$ cat config.mk
export PLATFORM = ihp-sg13g2
export DESIGN_NAME = serial_adder_ctrl
export DESIGN_NICKNAME = d
export VERILOG_FILES = /design/src/rtl/serial_adder_ctrl_pkg.sv /design/src/rtl/serial_adder_ctrl_cell.sv /design/src/rtl/serial_adder_ctrl.sv
export SDC_FILE = /design/constraint.sdc
export NUM_CORES = 1
export LEC_CHECK = 0
export BUFFER_PORTS_ARGS = -buffer_cell sg13g2_buf_2
export CAP_MARGIN = 20
export CORE_ASPECT_RATIO = 1.25
export CORE_MARGIN = 20
export CORE_UTILIZATION = 30
export CTS_CLUSTER_SIZE = 8
export DETAILED_ROUTE_END_ITERATION = 10
export SLEW_MARGIN = 20
export SYNTH_ARGS = -nofsm -noshare
export SYNTH_HDL_FRONTEND = slang
export SYNTH_SLANG_ARGS = --single-unit
export TNS_END_PERCENT = 10
$ cat constraint.sdc
create_clock -name clk -period 0.8 [get_ports clk]
set_input_delay 0.08 -clock clk [delete_from_list [all_inputs] [get_ports clk]]
set_output_delay 0.08 -clock clk [all_outputs]
set_load 0.05 [all_outputs]
$ cat src/rtl/serial_adder_ctrl_pkg.sv
// serial_adder_ctrl_pkg: shared state encoding and default width for the serial adder
package serial_adder_ctrl_pkg;
  localparam int DEFAULT_WIDTH = 8;
  typedef enum logic [1:0] {
    ST_IDLE = 2'd0,
    ST_RUN  = 2'd1,
    ST_DONE = 2'd2
  } state_t;
endpackage

$ cat src/rtl/serial_adder_ctrl_cell.sv
// serial_adder_ctrl_cell: combinational full-adder cell built from two half adders and an OR
module half_adder (
  input  logic a,
  input  logic b,
  output logic s,
  output logic c
);
  assign s = a ^ b;
  assign c = a & b;
endmodule

module full_adder_cell (
  input  logic a,
  input  logic b,
  input  logic cin,
  output logic s,
  output logic cout
);
  logic s0, c0, c1;
  half_adder u_ha0 (.a(a), .b(b), .s(s0), .c(c0));
  half_adder u_ha1 (.a(s0), .b(cin), .s(s), .c(c1));
  assign cout = c0 | c1;
endmodule

$ cat src/rtl/serial_adder_ctrl.sv
// serial_adder_ctrl: bit-serial adder sequencing one full-adder cell over WIDTH cycles
module serial_adder_ctrl
  import serial_adder_ctrl_pkg::*;
#(
  parameter  int WIDTH = DEFAULT_WIDTH,
  localparam int CNT_W = $clog2(WIDTH + 1)
) (
  input  logic             clk,
  input  logic             rst,
  input  logic             start,
  input  logic [WIDTH-1:0] a,
  input  logic [WIDTH-1:0] b,
  output logic             busy,
  output logic             done,
  output logic [WIDTH-1:0] sum,
  output logic             carry_out
);
  state_t state, state_nxt;
  logic [WIDTH-1:0] a_r, b_r, s_r;
  logic [CNT_W-1:0] count;
  logic carry, s, c, accept, last;
  full_adder_cell u_cell (.a(a_r[0]), .b(b_r[0]), .cin(carry), .s(s), .cout(c));
  assign busy   = state == ST_RUN;
  assign done   = state == ST_DONE;
  assign accept = start && (state == ST_IDLE || state == ST_DONE);
  assign last   = count == CNT_W'(WIDTH - 1);
  always_comb begin
    state_nxt = ST_IDLE;
    state_nxt = busy ? (last ? ST_DONE : ST_RUN) : accept ? ST_RUN : ST_IDLE;
  end
  always_ff @(posedge clk) begin
    if (rst) begin
      state     <= ST_IDLE;
      a_r       <= '0;
      b_r       <= '0;
      s_r       <= '0;
      carry     <= 1'b0;
      count     <= '0;
      sum       <= '0;
      carry_out <= 1'b0;
    end else begin
      state <= state_nxt;
      if (accept) begin
        a_r   <= a;
        b_r   <= b;
        carry <= 1'b0;
        count <= '0;
      end else if (busy) begin
        a_r   <= a_r >> 1;
        b_r   <= b_r >> 1;
        s_r   <= {s, s_r[WIDTH-1:1]};
        carry <= c;
        count <= count + 1'b1;
        if (last) begin
          sum       <= {s, s_r[WIDTH-1:1]};
          carry_out <= c;
        end
      end
    end
  end
endmodule

Yosys cells after proc, flatten, opt, wreduce, memory -nomap -nowiden
Cells that the tools add are included.
- eq/ne operators: 3
- bitwise operators: 6
- mux-type cells: 7
- reductions and logical operators: 7
- add/sub/neg operators: 1
- operator list (cell ; count):
    8-bit two-way mux ; 4
    4-bit by 1-bit adder with 4-bit output, second input constant ; 1
    4-bit by 3-bit equality test with 1-bit output, second input constant ; 1
    2-bit two-way mux ; 2
    3-bit AND reduction ; 1
    1-bit AND ; 2
    2-bit by 1-bit equality test with 1-bit output, second input constant ; 1
    2-bit equality test, second input constant ; 1
    2-bit zero test ; 1
    2-bit AND reduction ; 1
    2-bit nonzero test ; 1
    2-bit OR reduction ; 1
    1-bit bitwise XOR ; 2
    1-bit logical AND ; 1
    1-bit logical OR ; 1
    1-bit two-way mux ; 1
    1-bit inverter ; 1
    1-bit OR ; 1
- bits of input ports: 19
- output and inout port bits: 11
- logic and storage cells: 32
- register bits: 40

Longest topological paths before layout
Gate-level depths: netlist of the first run.
- depth in word-level cells: 5
- mapped depth: 6
- mapped depth without buffers: 5

Modules after synthesis
From an unflattened synthesis of the first run, not the netlist that was laid out.
- cells, all modules: 190
- area, all modules: 3456.3 µm²
- by module, submodules not included (module ; area each (µm²) ; instances ; cells an instance ; seq. area each (µm²)):
    serial_adder_ctrl ; 3400.1 ; 1 ; 185 ; 1910.6
    half_adder ; 23.6 ; 2 ; 2 ; 0.0
    full_adder_cell ; 9.1 ; 1 ; 1 ; 0.0

Worst setup path before layout of the first run
OpenSTA, ideal clock, no wires.
- kind: register to register
- from: register state[1]
- to: register a_r[3]
- arrival: 771 ps
- setup time: 126 ps
- period minus slack after synthesis: 897 ps
- buffers on the path: 2
- required time: 674 ps
- stages on the path, launching flop included: 7
- setup slack: -97 ps
- path through: dfrbpq_1 nand2b_2 inv_2 buf_8 buf_2 a22oi_1 a21oi_1
- elaborated cells on any way between the ends: 7
- classes of those cells: eq/ne: 2; mux: 1; reduce/logical: 4
- RTL lines (what ; RTL line ; text):
    start: declaration ; serial_adder_ctrl.sv:18 ; state_t state, state_nxt;
    start signal: assignment ; serial_adder_ctrl.sv:42 ; state <= state_nxt;
    2-bit by 1-bit equality test with 1-bit output ; serial_adder_ctrl.sv:23 ; assign busy = state == ST_RUN;
    net busy ; serial_adder_ctrl.sv:13 ; output logic busy,
    2-bit nonzero test (no line) ; n/a ;
    end signal: assignment ; serial_adder_ctrl.sv:49 ; a_r <= a_r >> 1;
    end: declaration ; serial_adder_ctrl.sv:19 ; logic [WIDTH-1:0] a_r, b_r, s_r;
The timed path passes the listed nets, and every way through them passes these cells.
A chain may end at the register's enable or synchronous reset.

Worst setup path in the final report of the first run
- from: register state[1]
- to: register carry_out
- word-level cells in the longest chain between the ends: 5
- elaborated cells on any way between the ends: 7
- classes of those cells: eq/ne: 2; bitwise: 1; reduce/logical: 4
- ends and longest elaborated chain (what ; RTL line ; text):
    2-bit equality test or 2-bit zero test (tied branches) ; serial_adder_ctrl.sv:25 ; assign accept = start && (state == ST_IDLE || state == ST_DONE);
    1-bit logical OR ; serial_adder_ctrl.sv:25 ;
    1-bit logical AND ; serial_adder_ctrl.sv:25 ;
    1-bit inverter (no line) ; n/a ;
    3-bit AND reduction (no line) * ; n/a ;
    end signal: assignment ; serial_adder_ctrl.sv:40 ; carry_out <= 1'b0;
    end signal: assignment ; serial_adder_ctrl.sv:56 ; carry_out <= c;
    end: declaration ; serial_adder_ctrl.sv:16 ; output logic carry_out
Mark *: on every way between the ends. The rest lies on a longest branch, timed or not.

==> metrics.md, run 1 <==
| Metric | Value |
|---|---|
| FF-to-FF End | `carry_out` |
| Max Cap Viol | `0` |
| Crit path cell chain | `nand2b_2, inv_4, and4_2, buf_1, and3_1, nor3_2` |
| # Taps | `0` |
| Setup_tns | `-1.65 ns` |
| Clock skew | `0.00152 ns` |
| Port Buffers | `29` |
| Worst r2r path cells | `6` |
| Pint | `3310 uW` |
| Root Buffer Master | `buf_4` |
| Via Count | `1518` |
| Top cells by count, synth | `dfrbpq_1 (39), nand2_1 (37), nor2_1 (27)` |
| Worst hold path class | `in2reg` |
| DRT iter0 DRCs | `56` |
| Max IR drop VDD | `7.08 mV` |
| Worst Setup Path Type | `reg2reg` |
| Hold path cells | `3` |
| Final period utilization | `112%` |
| Residual DRC count | `0` |
| Max stage delay cell, worst path | `and4_2` |
| Total GRT Usage | `4.24%` |
| Clock buffer depth | `2` |
| Total grt overflow | `0` |
| Part of the Yosys area used for sequential elements | `57.2%` |
| DR WL Metal3 | `2690 um` |
| Diodes inserted | `0` |
| I/O pins | `30` |
| Final GP Congestion | `0.504` |
| Chip Height | `158 um` |
| Worst hold slack | `0.0427 ns` |
| Syn Inst Count | `192` |
| Worst Hold Endpoint | `a_r[4]` |
| Xor/xnor share of the synthesized area | `2.17%` |
| CP arrival | `1.00 ns` |
| Final net count | `319` |
| Mapped cell area | `3340 sq um` |
| Final Critical Period | `0.893 ns` |
| Total die area | `21200 sq um` |
| Hold Crit Start | `a[4]` |
| CTS Buf Count | `9` |
| Worst slew pin tran | `0.142 ns` |
| Final Hold Fails | `0` |
| Wire length on Metal2 | `3220 um` |
| Die width | `134 um` |
| RSZ-0062 raised after global routing | `true` |
| Net switching fraction of the power | `16.3%` |
| Cell Pwr Density | `900 nW/um^2` |
| Row count | `30` |
| Violated checks | `setup timing` |
| Tot Pwr | `3950 uW` |
| Worst-path maximum fanout | `6` |
| Setup slack after layout | `-0.0933 ns` |
| WL final | `6000 um` |
| Start of the worst register-to-register path | `state[1]` |
| Yosys cell types | `26` |
| Worst setup EP type | `flop` |
| Rel. slew slack | `94.3%` |
| Worst-Skew Late Latency | `0.22 ns` |
| Reg clk slew, reported paths | `0.04 ns` |
| Mean area per synthesized cell | `17.4 sq um` |
| Post-synthesis compound-gate area fraction | `7.98%` |
| Area after DPL | `4060 sq um` |
| Fraction of layout cells with a size suffix above 1 | `26.1%` |
| Setup violators final | `37` |
| CORE AREA | `10700 sq um` |
| FF+latch count, synth | `39` |
| Vias/cell | `5.08` |
| Status | `finished, violations left` |
| Layout overhead on the synthesized area | `31.3%` |
| Clock power frac | `21.4%` |
| Final Cell Area | `4390 sq um` |
| Clock Sinks | `39` |
| Largest net degree at the start of global routing | `9` |
| Post-DRT Antenna Nets | `0` |
| Yosys top cell by area | `dfrbpq_1` |
| Most instantiated library cell after synthesis | `dfrbpq_1` |
| H-tree depth | `3` |
| Top cell type's share of synthesized area | `57.2%` |
| Initial core utilization | `31.3%` |
| F_max | `1120 MHz` |
| Sw Pwr | `644 uW` |
| Comb pwr share | `8.7%` |
| Mux share of post-synthesis cell area | `4.34%` |
| Largest family of logic cells by synthesized area | `simple AND/OR/NAND/NOR gates` |
| WL/cell | `20.1 um` |
| Startpoint Class | `flop` |
| First-pass GRT wire length | `9580 um` |
| Simple-Gate Fraction of Synth Area | `23.8%` |
| Routed length on Metal4 | `95 um` |
| Detail Placement HPWL | `4570 um` |
| Leakage | `0.407 uW` |
| Pins over their fanout limit | `0` |
| Final Slew Violations | `0` |
| Vias in the first global route | `1618` |
| Synth top area cells | `dfrbpq_1 (57%), nand2_1 (8.0%), nor2_1 (5.9%), a21oi_1 (5.7%), mux2_1 (4.3%)` |
| Max stage delay on crit path | `0.19 ns` |
| Finished Core Util | `41.1%` |
| Number of synthesis warnings | `1` |
| Initial antenna violation count | `0` |
| CTS tree | `built` |
| Reg-to-reg setup timing slack | `-0.09 ns` |
| Reg power frac | `69.9%` |
| Worst Path Required | `0.91 ns` |
| Synth Flop Type | `dfrbpq_1` |
| DRT Pass-1 Iters | `6` |
worst max-delay path: cells and delay by family (launching register included):
kind                   cells  cell delay [ns]
flip-flops                 1             0.18
buffers and inverters      2             0.14
AND/OR/NAND/NOR            4             0.46
area by class of cell:
type / count / area (sq um)
fill: 688 / 6280
sequential: 39 / 1910
multi-input combinational: 138 / 1350
timing repair buffer: 72 / 693
tie: 39 / 283
clock buffer: 9 / 131
inverter: 1 / 10.9
clock inverter: 1 / 5.44
flip-flops by register name, summed over array words and instances (netlist names):
signal     cells
a_r            8
b_r            8
sum            8
s_r            7
count          4
state          2
carry          1
carry_out      1
power by group through the flow:
stage,clock (uW),combinational [uW],sequential [uW]
2_1_floorplan,0,215,2780
3_3_place_gp,0,313,2790
3_5_place_dp,0,317,2790
4_1_cts,884,336,2760
5_1_grt,956,385,2760
6_report,846,344,2760
routing by layer:
metal | global-route usage (%) | up-vias | part of all wire, %
Metal4 | 0 | 0 | 1.6
Metal3 | 6.50 | 14 | 45
Metal5 | 0 | - | 0
Metal1 | - | 850 | -
Metal2 | 11.0 | 654 | 54
placed cells by master (no fill, tap or decap), types with 5 or more instances in the layout:
cell      instances
nand2_1          30
nor2_1           25
mux2_1            8
a21oi_1          16
tiehi            39
buf_4            15
buf_2            38
a21oi_2           5
a22oi_1           5
buf_1            24
dfrbpq_1         37
nand2_2           7
nor3_1           14
through the flow:
stage | cells | worst slack (ns)
global placement | 283 | -0.0850
global route | 299 | -0.147
detailed placement | 283 | -0.118
floorplan | 230 | -0.0404
CTS | 295 | -0.104
finish | 299 | -0.0933
worst max-delay path by stage:
stage | from | end | slack [ns] | cells past startpoint
3_5_place_dp | state[0] | sum[3] | -0.12 | 6
2_1_floorplan | state[1] | carry_out | -0.04 | 6
3_3_place_gp | state[1] | sum[4] | -0.09 | 6
6_report | state[1] | carry_out | -0.09 | 6
5_1_grt | state[1] | carry_out | -0.15 | 6
4_1_cts | state[1] | sum[6] | -0.10 | 6
repair_timing:
action | 4_1_cts | 5_1_grt
pin swaps | 4 | 4
setup endpoints to repair | 39 | 41
hold buffers | 0 | 1
setup buffers | 2 | 3
hold endpoints to repair | 0 | 1
resized for setup | 21 | 11
cell families (layout without fill, tap and decap cells):
kind of cell	Yosys count	count (layout)
other	1	39
multiplexers	8	8
AO/OA/AOI/OAI	28	28
AND/OR/NAND/NOR	97	97
XOR/XNOR	5	5
buffers and inverters	14	83
flip-flops	39	39
Note: power is estimated with default switching activity, not from simulation.
==> run 2: changes to the inputs <==
- ABC_AREA: not set -> 1
==> metrics.md, run 2 <==
| Metric | Value |
|---|---|
| Worst-path maximum fanout | `7 (+1)` |
| Worst hold path class | `in2reg` |
| Final Cell Area | `4680 sq um (+6.7%)` |
| CORE AREA | `10600 sq um (-0.51%)` |
| Synth top area cells | `dfrbpq_1 (58%), nand2_1 (12%), a21oi_1 (5.7%), o21ai_1 (5.2%), nor2_1 (4.8%)` |
| DRT Pass-1 Iters | `4 (-2)` |
| Final GP Congestion | `0.492 (-2.5%)` |
| Reg area | `1910 sq um (about the same)` |
| Commonest non-fill, non-tap cell in the layout | `tiehi` |
| WL final | `6660 um (+11%)` |
| Final Hold Fails | `0 (unchanged)` |
| Setup slack after layout | `-0.0813 ns (+0.0121 ns)` |
| CP delay by family, top | `simple AND/OR/NAND/NOR gates` |
| Root Buffer Master | `buf_4` |
| Cell Pwr Density | `881 nW/um^2 (-2.1%)` |
| Yosys cell types | `19 (-27%)` |
| Top cell type's share of synthesized area | `57.5% (+0.34 points)` |
| # Taps | `0 (unchanged)` |
| Max stage delay cell, worst path | `dfrbpq_2` |
| Part of the Yosys area used for sequential elements | `57.5% (+0.34 points)` |
| Total grt overflow | `0 (unchanged)` |
| Residual DRC count | `0 (unchanged)` |
| RSZ-0062 raised after global routing | `true` |
| Chip Height | `158 um (-0.22%)` |
| Worst Path Buf+Inv | `3 (+1)` |
| Start of the worst register-to-register path | `state[0]` |
| Worst r2r path cells | `8 (+2)` |
| Clock Sinks | `39 (unchanged)` |
| Max Cap Viol | `0 (unchanged)` |
| Synth Flop Type | `dfrbpq_1` |
| Largest net degree at the start of global routing | `9 (unchanged)` |
| I/O pins | `30 (unchanged)` |
| Total GRT Usage | `4.63% (+0.39 points)` |
| CTS hold repair buffers | `0 (unchanged)` |
| Most instantiated library cell after synthesis | `nand2_1` |
| Row count | `30 (unchanged)` |
| Vias in the first global route | `1636 (+1.1%)` |
| Setup_tns | `-1.79 ns (-0.147 ns)` |
| Pins over their fanout limit | `0 (unchanged)` |
| CP arrival | `0.99 ns (about the same)` |
| Worst Path Required | `0.91 ns (about the same)` |
| WL/cell | `20.2 um (+0.84%)` |
| Violated checks | `setup timing` |
| Crit path cell chain | `inv_2, nor2_2, buf_2, nand2_2, nor2_2, buf_8, nand2_2, nand2_1` |
| Vias/cell | `4.89 (-3.7%)` |
| Worst-Skew Late Latency | `0.23 ns (about the same)` |
| CTS Buf Count | `9 (unchanged)` |
| Clock skew | `0.00298 ns (+0.00146 ns)` |
| Fraction of layout cells with a size suffix above 1 | `30.4% (+4.3 points)` |
| Via Count | `1609 (+6.0%)` |
| CP Depth | `8 (+2)` |
| Reg clk slew, reported paths | `0.04 ns (about the same)` |
| Worst setup EP type | `flop` |
| Post-DRT Antenna Nets | `0 (unchanged)` |
| Clock buffer depth | `2 (unchanged)` |
| Final net count | `349 (+9.4%)` |
| Worst slew pin tran | `0.203 ns (+0.0611 ns)` |
| Rel. slew slack | `91.9% (-2.4 points)` |
| FF+latch count, synth | `39 (unchanged)` |
| Final Critical Period | `0.881 ns (-0.0121 ns)` |
| Multi-input logic area | `1360 sq um (+0.67%)` |
| Initial antenna violation count | `0 (unchanged)` |
| Max IR drop VDD | `14.4 mV (+100%)` |
| Startpoint Class | `flop` |
| Biggest registers after layout | `a_r: 8 flops, b_r: 8 flops, sum: 8 flops` |
| CTS tree | `built` |
| Worst Setup Path Type | `reg2reg` |
| Top cells by count, synth | `nand2_1 (55), dfrbpq_1 (39), nor2_1 (22)` |
| Die width | `134 um (-0.21%)` |
| Final period utilization | `110% (-1.5 points)` |
| Final Slew Violations | `0 (unchanged)` |
| Yosys top cell by area | `dfrbpq_1` |
| Reg-to-reg setup timing slack | `-0.08 ns (about the same)` |
| Syn Inst Count | `215 (+12%)` |
| Detail Placement HPWL | `5030 um (+10%)` |
| DRT iter0 DRCs | `58 (+3.6%)` |
| Area after DPL | `4130 sq um (+1.9%)` |
| Layout overhead on the synthesized area | `41.0%` |
| Diodes inserted | `0 (unchanged)` |
| Setup violators final | `33 (-11%)` |
| F_max | `1130 MHz (+1.4%)` |
| Port Buffers | `29 (unchanged)` |
| First-pass GRT wire length | `10300 um (+7.4%)` |
| Tot Pwr | `4130 uW (+4.4%)` |
| Max stage delay on crit path | `0.21 ns (+0.02 ns)` |
| Most frequent cells in the layout | `tiehi (39), dfrbpq_1 (38), nand2_1 (36), buf_2 (36), buf_1 (23)` |
| Mean area per synthesized cell | `15.5 sq um (-11%)` |
| Number of synthesis warnings | `1 (unchanged)` |
| H-tree depth | `3 (unchanged)` |
| Initial core utilization | `31.3% (about the same)` |
| Hold Crit Start | `a[1]` |
| FF-to-FF End | `sum[1]` |
| Worst Hold Endpoint | `a_r[1]` |
| Total die area | `21100 sq um (-0.43%)` |
| Fillers | `664 (-3.5%)` |
| Leakage | `0.396 uW (-2.8%)` |
| Mapped cell area | `3320 sq um (-0.60%)` |
| Hold path cells | `3 (unchanged)` |
| Status | `finished, violations left` |
==> run 2: report_power, final <==
group	internal (uW)	switching, uW
logic	234	240
clock network	415	423
registers	2770	47.0
total	3420	710
==> run 2: kinds of logic (layout without fill, tap and decap cells) <==
group	Yosys count	in the layout	synth area share, %
flip-flops	39	39	57.5
AO/OA/AOI/OAI	44	44	12.2
AND/OR/NAND/NOR	105	105	24.9
other	1	39	0.218
buffers and inverters	26	102	5.19
==> run 2: routing by layer <==
layer | wire [um] | track usage (%)
Metal4 | 216 | 0.160
Metal5 | 0 | 0
Metal3 | 2580 | 6.40
Metal2 | 3870 | 12.9
==> run 2: worst max-delay path by stage <==
stage	from	slack (ns)	endpoint
6_report	state[0]	-0.08	sum[1]
2_1_floorplan	state[0]	-0.01	a_r[5]
3_5_place_dp	state[0]	-0.08	count[1]
3_3_place_gp	state[0]	-0.06	b_r[7]
5_1_grt	state[0]	-0.14	a_r[0]
4_1_cts	state[0]	-0.09	sum[6]
==> run 2: per-stage QoR <==
step | utilization [%] | hold slack (ns) | instances | worst slack [ns]
floorplan | - | 0.186 | 253 | -0.0130
global placement | 38.9 | 0.255 | 311 | -0.0623
detailed placement | 38.9 | 0.255 | 311 | -0.0795
CTS | 42.3 | 0.0133 | 325 | -0.0889
global route | 44.1 | 0.00157 | 329 | -0.144
finish | 44.1 | 0.0222 | 329 | -0.0813
==> run 2: cell type report <==
cell class	count	share of cell area (%)
clock inverter	1	0.116
clock buffer	9	2.79
inverter	17	2.05
sequential	39	40.8
tie	39	6.04
timing repair buffer	75	19.1
multi-input combinational	149	29.0
==> run 2: tightest hold or removal path, cell delays in order <==
cell and delay [ns]:
buf_2 0.06, nand2_2 0.03, a21oi_1 0.05
==> run 2: repair_timing <==
action / CTS / global route
setup buffers: 4 / 4
endpoints found under the setup margin: 36 / 40
gates cloned: 0 / 0
gates resized for setup: 31 / 28
pin swaps: 9 / 15
==> run 3: changes to the inputs <==
- REMOVE_ABC_BUFFERS: not set -> 1
==> metrics.md, run 3 (same netlist as run 2, synthesis figures left out) <==
| Metric | Value |
|---|---|
| Pins over their fanout limit | `0 (unchanged)` |
| RSZ-0062 raised after global routing | `true` |
| Worst Hold Endpoint | `a_r[1]` |
| Final net count | `348 (-0.29%)` |
| Setup slack after layout | `-0.0928 ns (-0.0115 ns)` |
| Total die area | `21100 sq um (unchanged)` |
| Violated checks | `setup timing` |
| Final Hold Fails | `0 (unchanged)` |
| CP arrival | `1.00 ns (about the same)` |
| Vias/cell | `4.91 (+0.49%)` |
| Biggest registers after layout | `a_r: 8 flops, b_r: 8 flops, sum: 8 flops` |
| Fraction of layout cells with a size suffix above 1 | `24.4% (-6.0 points)` |
| Diodes inserted | `0 (unchanged)` |
| Rel. slew slack | `93.6% (+1.7 points)` |
| Hold Crit Start | `a[1]` |
| Clock buffer depth | `2 (unchanged)` |
| Worst hold path class | `in2reg` |
| Reg clk slew, reported paths | `0.04 ns (about the same)` |
| Row count | `30 (unchanged)` |
| Post-DRT Antenna Nets | `0 (unchanged)` |
| CTS tree | `built` |
| Residual DRC count | `0 (unchanged)` |
| Hold path cells | `3 (unchanged)` |
| DRT iter0 DRCs | `60 (+3.4%)` |
| Final Cell Area | `4490 sq um (-4.3%)` |
| Cell Pwr Density | `904 nW/um^2 (+2.6%)` |
| Area after DPL | `4150 sq um (+0.44%)` |
| Clock skew | `0.00552 ns (+0.00253 ns)` |
| Worst-Skew Late Latency | `0.23 ns (about the same)` |
| Reg-to-reg setup timing slack | `-0.09 ns (about the same)` |
| Final period utilization | `112% (+1.4 points)` |
| Worst Path Required | `0.91 ns (about the same)` |
| Worst r2r path cells | `8 (unchanged)` |
| Final Slew Violations | `0 (unchanged)` |
| Max Cap Viol | `0 (unchanged)` |
| Commonest non-fill, non-tap cell in the layout | `nand2_1` |
| Layout overhead on the synthesized area | `35.0%` |
| Status | `finished, violations left` |
| WL final | `6330 um (-5.0%)` |
| WL/cell | `19.3 um (-4.8%)` |
| Initial core utilization | `31.3% (unchanged)` |
| CORE AREA | `10600 sq um (unchanged)` |
| Total GRT Usage | `4.50% (-0.13 points)` |
| Worst-path maximum fanout | `7 (unchanged)` |
| Leakage | `0.400 uW (+1.1%)` |
| F_max | `1120 MHz (-1.3%)` |
| Setup violators final | `36 (+9.1%)` |
| Largest net degree at the start of global routing | `9 (unchanged)` |
| Port Buffers | `29 (unchanged)` |
| FF-to-FF End | `sum[5]` |
| Finished Core Util | `42.3% (-1.9 points)` |
| Final Critical Period | `0.893 ns (+0.0115 ns)` |
| Clock Sinks | `39 (unchanged)` |
| Die width | `134 um (unchanged)` |
| CTS hold repair buffers | `0 (unchanged)` |
| Start of the worst register-to-register path | `state[0]` |
| DRT Pass-1 Iters | `4 (unchanged)` |
| Worst hold slack | `0.0208 ns (-0.00143 ns)` |
| Setup_tns | `-1.84 ns (-0.0496 ns)` |
| Worst slew pin tran | `0.160 ns (-0.0430 ns)` |
| Initial antenna violation count | `0 (unchanged)` |
| Final GP Congestion | `0.507 (+3.1%)` |
| Vias in the first global route | `1658 (+1.3%)` |
| I/O pins | `30 (unchanged)` |
| Root Buffer Master | `buf_4` |
| CTS Buf Count | `9 (unchanged)` |
| Detail Placement HPWL | `4910 um (-2.4%)` |
| # Taps | `0 (unchanged)` |
| Max IR drop VDD | `11.9 mV (-18%)` |
| Total grt overflow | `0 (unchanged)` |
| Startpoint Class | `flop` |
| First-pass GRT wire length | `10200 um (-0.98%)` |
| Chip Height | `158 um (unchanged)` |
| Most frequent cells in the layout | `nand2_1 (47), tiehi (39), dfrbpq_1 (38), buf_2 (38), buf_1 (25)` |
| Via Count | `1612 (+0.19%)` |
| Worst setup EP type | `flop` |
| Worst Setup Path Type | `reg2reg` |
| H-tree depth | `3 (unchanged)` |
==> run 3: metal layers <==
layer / GRT usage, % / wire length, um
Metal3: 6.47 / 2590
Metal4: 0 / 80
Metal2: 12.3 / 3660
Metal5: 0 / 0
==> run 3: layout make-up <==
cell class                      instances  area, sq um
Inverter                               17         96.2
Multi-Input combinational cell        149         1290
Sequential cell                        39         1910
Timing Repair Buffer                   74          767
Clock buffer                            9          131
Tie cell                               39          283
Fill cell                             677         6130
Clock inverter                          1         5.44
==> run 3: what timing repair did <==
item,4_1_cts,5_1_grt
endpoints found under the setup margin,37,40
setup buffers,3,3
resized for setup,13,16
pin swaps,5,8
==> run 3: report_power, final <==
group / total (uW) / internal (uW) / switching [uW]
clock: 845 / 415 / 429
combinational: 399 / 183 / 216
sequential: 2810 / 2770 / 43.7
==> run 3: worst max-delay path: stages (launching register included) <==
cell	delay, ns
dfrbpq_2	0.21
inv_2	0.04
nor2_2	0.09
buf_2	0.11
nand2_2	0.07
nor2_2	0.09
buf_8	0.09
nand2_1	0.05
nand2_1	0.04
==> run 3: through the flow <==
stage / power (uW) / worst slack, ns / cells
detailed placement: 3190 / -0.0618 / 312
global route: 4210 / -0.166 / 328
global placement: 3180 / -0.0497 / 312
floorplan: 3020 / -0.478 / 244
finish: 4050 / -0.0928 / 328
CTS: 4070 / -0.0932 / 325
==> run 3: how the worst max path moves through the flow <==
stage | slack (ns) | startpoint | end
2_1_floorplan | -0.48 | state[0] | sum[1]
3_3_place_gp | -0.05 | state[0] | b_r[6]
3_5_place_dp | -0.06 | state[0] | s_r[4]
4_1_cts | -0.09 | state[0] | carry_out
5_1_grt | -0.17 | state[0] | sum[5]
6_report | -0.09 | state[0] | sum[5]
